$ cat config.mk
export PLATFORM = asap7
export DESIGN_NAME = tetris_move_ctrl_flat
export DESIGN_NICKNAME = d
export VERILOG_FILES = /design/src/rtl/tetris_move_if.sv /design/src/rtl/tetris_move_ctrl.sv /design/src/flat_wrapper.sv
export SDC_FILE = /design/constraint.sdc
export NUM_CORES = 1
export LEC_CHECK = 0
export ABC_AREA = 1
export BUFFER_PORTS_ARGS = -buffer_cell BUFx2_ASAP7_75t_R
export CORE_MARGIN = 3
export CORE_UTILIZATION = 45
export CORNER = BC
export CTS_CLUSTER_DIAMETER = 20
export CTS_CLUSTER_SIZE = 8
export DETAILED_ROUTE_END_ITERATION = 16
export PLACE_DENSITY = 0.7
export RECOVER_POWER = 100
export SYNTH_ARGS = -nofsm -noshare
export SYNTH_HDL_FRONTEND = slang
export SYNTH_SLANG_ARGS = --single-unit
$ cat constraint.sdc
# times in ps, capacitances in fF
create_clock -name clk -period 215 [get_ports clk]
set_clock_uncertainty 5 [all_clocks]
set_input_delay 0 -clock clk [delete_from_list [all_inputs] [get_ports clk]]
set_output_delay 0 -clock clk [all_outputs]
set_load 1 [all_outputs]
$ cat src/rtl/tetris_move_if.sv
// Signal bundle for the falling-piece move controller: player requests,
// the collision-checker handshake and the committed piece position.
interface tetris_move_if;
  logic       enable;
  logic       left_req;
  logic       right_req;
  logic       drop_req;
  logic       spawn;
  logic       chk_req;
  logic [4:0] chk_x;
  logic [4:0] chk_y;
  logic       chk_done;
  logic       chk_free;
  logic [4:0] pos_x;
  logic [4:0] pos_y;
  logic       moved;
  logic       locked;
  logic       busy;

  // master: the move controller, which issues candidate positions to the checker
  modport master (
    input  enable, left_req, right_req, drop_req, spawn, chk_done, chk_free,
    output chk_req, chk_x, chk_y, pos_x, pos_y, moved, locked, busy
  );

  modport slave (
    output enable, left_req, right_req, drop_req, spawn, chk_done, chk_free,
    input  chk_req, chk_x, chk_y, pos_x, pos_y, moved, locked, busy
  );
endinterface

$ cat src/rtl/tetris_move_ctrl.sv
// Falling-piece move sequencer: coalesces player and gravity requests, checks board
// limits, runs the collision-check handshake and owns the committed piece position.
module tetris_move_ctrl #(
  parameter int BOARD_W  = 10,
  parameter int BOARD_H  = 20,
  parameter int SPAWN_X  = 5,
  parameter int SPAWN_Y  = 0,
  parameter int GRAV_DIV = 25000000
) (
  input  logic          clk,
  input  logic          reset,
  tetris_move_if.master bus
);
  localparam logic [4:0]  X_MAX     = 5'(BOARD_W - 1);
  localparam logic [4:0]  Y_MAX     = 5'(BOARD_H - 1);
  localparam logic [4:0]  X_SPAWN   = 5'(SPAWN_X);
  localparam logic [4:0]  Y_SPAWN   = 5'(SPAWN_Y);
  localparam logic [31:0] GRAV_LAST = 32'(GRAV_DIV - 1);

  typedef enum logic [1:0] {IDLE, WAIT, LOCKED} state_t;
  typedef enum logic [1:0] {MV_DOWN, MV_LEFT, MV_RIGHT} move_t;

  state_t      state_q, state_d;
  move_t       move_q, move_d;
  logic [31:0] grav_cnt_q, grav_cnt_d;
  logic        pend_down_q, pend_down_d;
  logic        pend_left_q, pend_left_d;
  logic        pend_right_q, pend_right_d;
  logic [4:0]  pos_x_q, pos_x_d, pos_y_q, pos_y_d;
  logic [4:0]  chk_x_q, chk_x_d, chk_y_q, chk_y_d;
  logic        chk_req_q, chk_req_d;
  logic        moved_q, moved_d;
  logic        locked_q, locked_d;
  logic        busy_q, busy_d;
  logic        grav_tick;
  logic        land;
  logic        clr_served;

  always_comb begin
    state_d      = state_q;
    move_d       = move_q;
    grav_cnt_d   = grav_cnt_q;
    pend_down_d  = pend_down_q;
    pend_left_d  = pend_left_q;
    pend_right_d = pend_right_q;
    pos_x_d      = pos_x_q;
    pos_y_d      = pos_y_q;
    chk_x_d      = chk_x_q;
    chk_y_d      = chk_y_q;
    chk_req_d    = 1'b0;
    moved_d      = 1'b0;
    locked_d     = 1'b0;
    grav_tick    = 1'b0;
    land         = 1'b0;
    clr_served   = 1'b0;

    if (bus.enable && state_q != LOCKED) begin
      if (grav_cnt_q == GRAV_LAST) begin
        grav_cnt_d = '0;
        grav_tick  = 1'b1;
      end else begin
        grav_cnt_d = grav_cnt_q + 32'd1;
      end
    end

    case (state_q)
      IDLE: begin
        if (bus.enable) begin
          if (pend_down_q) begin
            if (pos_y_q == Y_MAX) begin
              land = 1'b1;
            end else begin
              chk_x_d   = pos_x_q;
              chk_y_d   = pos_y_q + 5'd1;
              move_d    = MV_DOWN;
              chk_req_d = 1'b1;
              state_d   = WAIT;
            end
          end else if (pend_left_q) begin
            if (pos_x_q == 5'd0) begin
              pend_left_d = 1'b0;
            end else begin
              chk_x_d   = pos_x_q - 5'd1;
              chk_y_d   = pos_y_q;
              move_d    = MV_LEFT;
              chk_req_d = 1'b1;
              state_d   = WAIT;
            end
          end else if (pend_right_q) begin
            if (pos_x_q == X_MAX) begin
              pend_right_d = 1'b0;
            end else begin
              chk_x_d   = pos_x_q + 5'd1;
              chk_y_d   = pos_y_q;
              move_d    = MV_RIGHT;
              chk_req_d = 1'b1;
              state_d   = WAIT;
            end
          end
        end
      end
      WAIT: begin
        if (bus.chk_done) begin
          state_d = IDLE;
          if (bus.chk_free) begin
            pos_x_d    = chk_x_q;
            pos_y_d    = chk_y_q;
            moved_d    = 1'b1;
            clr_served = 1'b1;
            // a committed step down restarts the gravity interval from zero
            if (move_q == MV_DOWN) begin
              grav_cnt_d = '0;
              grav_tick  = 1'b0;
            end
          end else if (move_q == MV_DOWN) begin
            land = 1'b1;
          end else begin
            clr_served = 1'b1;
          end
        end
      end
      default: ;
    endcase

    if (clr_served) begin
      case (move_q)
        MV_DOWN: pend_down_d  = 1'b0;
        MV_LEFT: pend_left_d  = 1'b0;
        default: pend_right_d = 1'b0;
      endcase
    end

    if (land) begin
      pend_down_d  = 1'b0;
      pend_left_d  = 1'b0;
      pend_right_d = 1'b0;
      locked_d     = 1'b1;
      grav_cnt_d   = '0;
      state_d      = LOCKED;
    end else if (state_q != LOCKED) begin
      // new requests are applied after the served flag is cleared, so they survive
      if (bus.left_req && !bus.right_req) begin
        pend_left_d  = 1'b1;
        pend_right_d = 1'b0;
      end
      if (bus.right_req && !bus.left_req) begin
        pend_right_d = 1'b1;
        pend_left_d  = 1'b0;
      end
      if (bus.drop_req || grav_tick) begin
        pend_down_d = 1'b1;
      end
    end

    if (bus.spawn) begin
      state_d      = IDLE;
      pos_x_d      = X_SPAWN;
      pos_y_d      = Y_SPAWN;
      chk_x_d      = X_SPAWN;
      chk_y_d      = Y_SPAWN;
      pend_down_d  = 1'b0;
      pend_left_d  = 1'b0;
      pend_right_d = 1'b0;
      grav_cnt_d   = '0;
      chk_req_d    = 1'b0;
      moved_d      = 1'b0;
      locked_d     = 1'b0;
    end

    busy_d = (state_d == WAIT);
  end

  always_ff @(posedge clk or posedge reset) begin
    if (reset) begin
      state_q      <= IDLE;
      move_q       <= MV_DOWN;
      grav_cnt_q   <= '0;
      pend_down_q  <= 1'b0;
      pend_left_q  <= 1'b0;
      pend_right_q <= 1'b0;
      pos_x_q      <= X_SPAWN;
      pos_y_q      <= Y_SPAWN;
      chk_x_q      <= X_SPAWN;
      chk_y_q      <= Y_SPAWN;
      chk_req_q    <= 1'b0;
      moved_q      <= 1'b0;
      locked_q     <= 1'b0;
      busy_q       <= 1'b0;
    end else begin
      state_q      <= state_d;
      move_q       <= move_d;
      grav_cnt_q   <= grav_cnt_d;
      pend_down_q  <= pend_down_d;
      pend_left_q  <= pend_left_d;
      pend_right_q <= pend_right_d;
      pos_x_q      <= pos_x_d;
      pos_y_q      <= pos_y_d;
      chk_x_q      <= chk_x_d;
      chk_y_q      <= chk_y_d;
      chk_req_q    <= chk_req_d;
      moved_q      <= moved_d;
      locked_q     <= locked_d;
      busy_q       <= busy_d;
    end
  end

  assign bus.chk_req = chk_req_q;
  assign bus.chk_x   = chk_x_q;
  assign bus.chk_y   = chk_y_q;
  assign bus.pos_x   = pos_x_q;
  assign bus.pos_y   = pos_y_q;
  assign bus.moved   = moved_q;
  assign bus.locked  = locked_q;
  assign bus.busy    = busy_q;
endmodule

$ cat src/flat_wrapper.sv
// flat-port wrapper written by rule: the top's interface ports become plain ports
module tetris_move_ctrl_flat 
#(
  parameter int BOARD_W  = 10,
  parameter int BOARD_H  = 20,
  parameter int SPAWN_X  = 5,
  parameter int SPAWN_Y  = 0,
  parameter int GRAV_DIV = 25000000
)
  (clk, reset, bus_enable, bus_left_req, bus_right_req, bus_drop_req, bus_spawn, bus_chk_done, bus_chk_free, bus_chk_req, bus_chk_x, bus_chk_y, bus_pos_x, bus_pos_y, bus_moved, bus_locked, bus_busy);
  tetris_move_if bus_i ();
  input  logic clk;
  input  logic reset;
  input wire logic [$bits(bus_i.enable)-1:0] bus_enable;
  input wire logic [$bits(bus_i.left_req)-1:0] bus_left_req;
  input wire logic [$bits(bus_i.right_req)-1:0] bus_right_req;
  input wire logic [$bits(bus_i.drop_req)-1:0] bus_drop_req;
  input wire logic [$bits(bus_i.spawn)-1:0] bus_spawn;
  input wire logic [$bits(bus_i.chk_done)-1:0] bus_chk_done;
  input wire logic [$bits(bus_i.chk_free)-1:0] bus_chk_free;
  output wire logic [$bits(bus_i.chk_req)-1:0] bus_chk_req;
  output wire logic [$bits(bus_i.chk_x)-1:0] bus_chk_x;
  output wire logic [$bits(bus_i.chk_y)-1:0] bus_chk_y;
  output wire logic [$bits(bus_i.pos_x)-1:0] bus_pos_x;
  output wire logic [$bits(bus_i.pos_y)-1:0] bus_pos_y;
  output wire logic [$bits(bus_i.moved)-1:0] bus_moved;
  output wire logic [$bits(bus_i.locked)-1:0] bus_locked;
  output wire logic [$bits(bus_i.busy)-1:0] bus_busy;
  assign bus_i.enable = bus_enable;
  assign bus_i.left_req = bus_left_req;
  assign bus_i.right_req = bus_right_req;
  assign bus_i.drop_req = bus_drop_req;
  assign bus_i.spawn = bus_spawn;
  assign bus_i.chk_done = bus_chk_done;
  assign bus_i.chk_free = bus_chk_free;
  assign bus_chk_req = bus_i.chk_req;
  assign bus_chk_x = bus_i.chk_x;
  assign bus_chk_y = bus_i.chk_y;
  assign bus_pos_x = bus_i.pos_x;
  assign bus_pos_y = bus_i.pos_y;
  assign bus_moved = bus_i.moved;
  assign bus_locked = bus_i.locked;
  assign bus_busy = bus_i.busy;
  tetris_move_ctrl #(.BOARD_W(BOARD_W), .BOARD_H(BOARD_H), .SPAWN_X(SPAWN_X), .SPAWN_Y(SPAWN_Y), .GRAV_DIV(GRAV_DIV)) u_core (.clk(clk), .reset(reset), .bus(bus_i));
endmodule
==> load_flow_metrics.sql <==
INSERT INTO impl_metrics (metric_group, metric, value, unit) VALUES
('status', 'outcome', 'completed', ''),
('floorplan', 'top_level_ports', '33', ''),
('clock_tree', 'cts-htree-levels', '3', ''),
('worst_hold_path', 'classification_of_the_worst_slack_hold_path', 'input port to flip-flop', ''),
('worst_hold_path', 'hold_path_end', 'u_core.state_q[0]', ''),
('worst_setup_path', 'worst_ep_required_time', '243', 'ps'),
('sta', 'timing_worst_slew_pin_value', '112.7', 'ps'),
('routing', 'drt_first_iter_violations', '98', ''),
('floorplan', 'fp.dieArea', '304.2', 'sq um'),
('sta', 'drv_slew', '0', ''),
('worst_setup_path', 'worstPathCellList', 'BUFx6f -> OAI21x1 -> NOR2x2 -> NAND3x2 -> NOR3x1 -> INVx1 -> AND3x2', ''),
('grt', 'groute.usage.overall', '5.125', '%'),
('floorplan', 'num_rows', '41', ''),
('routing', 'detailedRoute.firstPassIterationCount', '3', ''),
('routing', 'final_antenna_net_count', '0', ''),
('placed_design', 'dpl.hpwl', '934.6', 'microns'),
('power_and_ir_drop', 'pwr_density_cell', '10890', 'nW/um^2'),
('grt', 'wire_length_of_the_first_global_routing_pass', '2.004', 'mm'),
('sta', 'setup_ws', '0.1305', 'ps'),
('sta', 'max_slew_margin', '64.77', '%'),
('worst_setup_path', 'reg2reg_to', 'u_core.grav_cnt_q[16]', ''),
('yosys', 'async_reset_ff_share', '100.0', '%'),
('sta', 'hold_viol', '0', ''),
('placed_design', 'detailedPlace.worstSlack', '-1.307', 'ps'),
('floorplan', 'core_area', '126.1', 'sq um'),
('cells_and_area', 'nFillCells', '682', ''),
('cells_and_area', 'seq_area', '23.88', 'sq um'),
('cells_and_area', 'drive_above_1_share', '33.11', '%'),
('sta', 'timing.fmax', '4654', 'MHz'),
('routing', 'detail_route.vias_per_cell', '6.139', ''),
('cells_and_area', 'nNetsFinal', '607', ''),
('yosys', 'seq_area_frac_synth', '40.54', '%'),
('clock_tree', 'clkTransAtPathRegs', '16', 'ps'),
('worst_setup_path', 'rr_startpoint', 'u_core.state_q[1]', ''),
('yosys', 'synth.area.top_cells', 'DFFASRHQNx1 41%, NOR2x1 7.7%, INVx1 5.4%', ''),
('worst_setup_path', 'reg2reg_depth', '7', ''),
('worst_setup_path', 'worstSetupStartpointType', 'flip-flop', ''),
('sta', 'hold_slack', '5.244', 'ps'),
('sta', 'final-setup-viol-count', '0', ''),
('routing', 'wl_per_cell', '1.783', 'microns'),
('yosys', 'syn-cell-area', '58.90', 'sq um'),
('power_and_ir_drop', 'power_report.internal_total', '518.8', 'uW'),
('floorplan', 'start_util', '46.70', '%'),
('worst_setup_path', 'worstPathArrival', '243', 'ps'),
('power_and_ir_drop', 'leakagePower', '0.03820', 'uW'),
('power_and_ir_drop', 'clkPwrFrac', '43.9', '%'),
('power_and_ir_drop', 'fin_total_pwr', '798.7', 'uW'),
('worst_setup_path', 'worst_path_max_fanout', '5', ''),
('grt', 'via_count_of_the_first_global_routing_pass', '4049', ''),
('sta', 'grt_setup_unrepaired', 'yes', ''),
('power_and_ir_drop', 'relative_contribution_of_sequential_cells_to_total_power', '35.9', '%'),
('worst_hold_path', 'hold_path_depth', '6', ''),
('routing', 'wl', '1.218', 'mm'),
('clock_tree', 'cts-buffers-inserted', '9', ''),
('worst_hold_path', 'hold_start', 'bus_chk_done', ''),
('power_and_ir_drop', 'total_net_switching_power', '279.8', 'uW'),
('yosys', 'avgSynthCellArea', '0.1376', 'sq um'),
('job', 'maxCapViolCount', '0', ''),
('worst_setup_path', 'reg2reg_setup_slack', '0.1', 'ps'),
('cells_and_area', 'total_area_of_multi_input_combinational_cells', '30.56', 'sq um'),
('worst_setup_path', 'slowest_stage', 'DFFASRHQNx1', ''),
('sta', 'period_utilization', '99.94', '%'),
('routing', 'drcViolationCount', '0', ''),
('worst_setup_path', 'cp-end-kind', 'flip-flop', ''),
('sta', 'period_minus_slack', '214.9', 'ps'),
('clock_tree', 'clock_tree.buffer_depth', '2', ''),
('placed_design', 'io_buffer_count', '32', ''),
('worst_setup_path', 'critical_path_class', 'flip-flop to flip-flop', ''),
('floorplan', 'die_height', '17.44', 'microns'),
('power_and_ir_drop', 'p_comb_share', '20.2', '%'),
('yosys', 'synth_top_area_share', '40.54', '%');
-- sequential cells by signal, summed over array words and instances (netlist names) --
| signal | count |
|---|---|
| u_core.grav_cnt_q | 32 |
| u_core.bus.chk_x | 5 |
| u_core.bus.chk_y | 5 |
| u_core.bus.pos_x | 5 |
| u_core.bus.pos_y | 5 |
| u_core.move_q | 2 |
| u_core.state_q | 2 |
| u_core.bus.busy | 1 |
| u_core.bus.chk_req | 1 |
| u_core.bus.locked | 1 |
| u_core.bus.moved | 1 |
| u_core.pend_down_q | 1 |
| u_core.pend_left_q | 1 |
| u_core.pend_right_q | 1 |
-- worst max-delay path by stage --
stage                                  endpoint  slack [ps]  cells after the start               from
after detailed placement  u_core.grav_cnt_q[30]          -1                     10  u_core.state_q[1]
after CTS                  u_core.grav_cnt_q[6]        -0.7                      9  u_core.state_q[1]
after floorplan           u_core.grav_cnt_q[15]          -8                      8  u_core.state_q[0]
after global routing      u_core.grav_cnt_q[16]          -6                      7  u_core.state_q[1]
final                     u_core.grav_cnt_q[16]         0.1                      7  u_core.state_q[1]
after global placement    u_core.grav_cnt_q[30]         0.8                     10  u_core.state_q[1]
-- what timing repair did --
item	CTS	global route
setup endpoints to repair	17	25
hold buffers	27	0
resized for setup	1	8
pin swaps	2	7
endpoints found under the hold margin	49	0
setup buffers	3	5
-- logic make-up (layout without fill, tap and decap cells) --
logic type               count (synthesis)  in the layout  synth area share [%]
AND/OR/NAND/NOR                        195            195                 34.55
buffers and inverters                   87            198                 7.698
AO/OA/AOI/OAI                           70             70                 13.71
flip-flops                              63             63                 40.54
XOR/XNOR                                10             10                 2.723
adder cells (fa/ha/maj)                  2              2                0.6931
other                                    1             63               0.07426
-- Yosys cell counts (9+ instances only) --
master	number
INVx1	73
DFFASRHQNx1	63
NOR2x1	52
NAND2x1	36
AND2x2	25
AND3x1	20
AO21x1	15
OAI21x1	15
AOI21x1	12
AND4x1	11
AND3x4	9
XOR2x2	9
-- critical path, delay by kind of cell, from the launching register on --
family | cells | cell delay (ps)
buffers and inverters | 2 | 37
AO/OA/AOI/OAI | 1 | 21
AND/OR/NAND/NOR | 4 | 81
flip-flops | 1 | 55
-- layer usage --
metal  GRT usage (%)  vias to the layer above  routed length [microns]
M3             11.03                      182                      653
M7                 0                        -                        0
M5             1.178                        0                       23
M1                 -                     1648                        -
M4             2.167                       36                      103
M2             10.40                     2327                      437
M6                 0                        0                        0
-- through the flow --
stage	cell area (sq um)	utilization, %	setup TNS, ps	instances
6_report	73.37	58.17	0	683
5_1_grt	73.37	58.17	-67.77	683
4_1_cts	72.75	57.68	-3.028	678
3_5_place_dp	68.66	54.43	-3.094	632
3_3_place_gp	68.66	54.43	0	632
2_1_floorplan	61.62	-	-34.97	490
-- cell usage in the layout, fill, tap and decap left out, types with 9 or more instances in the layout --
cell and n:
OAI21x1 15, AOI21x1 12, BUFx3 36, AO21x1 15, NAND2x1 35, AND3x4 9, TIEHIx1 63, XOR2x2 9
DFFASRHQNx1 63, BUFx2 62, BUFx4 9, AND4x1 11, NOR2x1 51, AND2x2 25, AND3x1 20, INVx1 74
-- layout make-up --
class	instances	share of cell area [%]
multi-input combinational	277	41.65
sequential	63	32.55
timing repair buffer	103	11.51
inverter	79	4.849
tie	63	3.756
tap	82	3.259
clock buffer	12	1.987
clock inverter	4	0.4372
-- power by group through the flow --
stage	Sequential, uW	Clock (uW)	Combinational [uW]
2_1_floorplan	294	0	113
3_3_place_gp	294	0	144
3_5_place_dp	294	0	145
4_1_cts	287	354	159
5_1_grt	287	371	171
6_report	287	350	161
(Power assumes the default switching activity.)
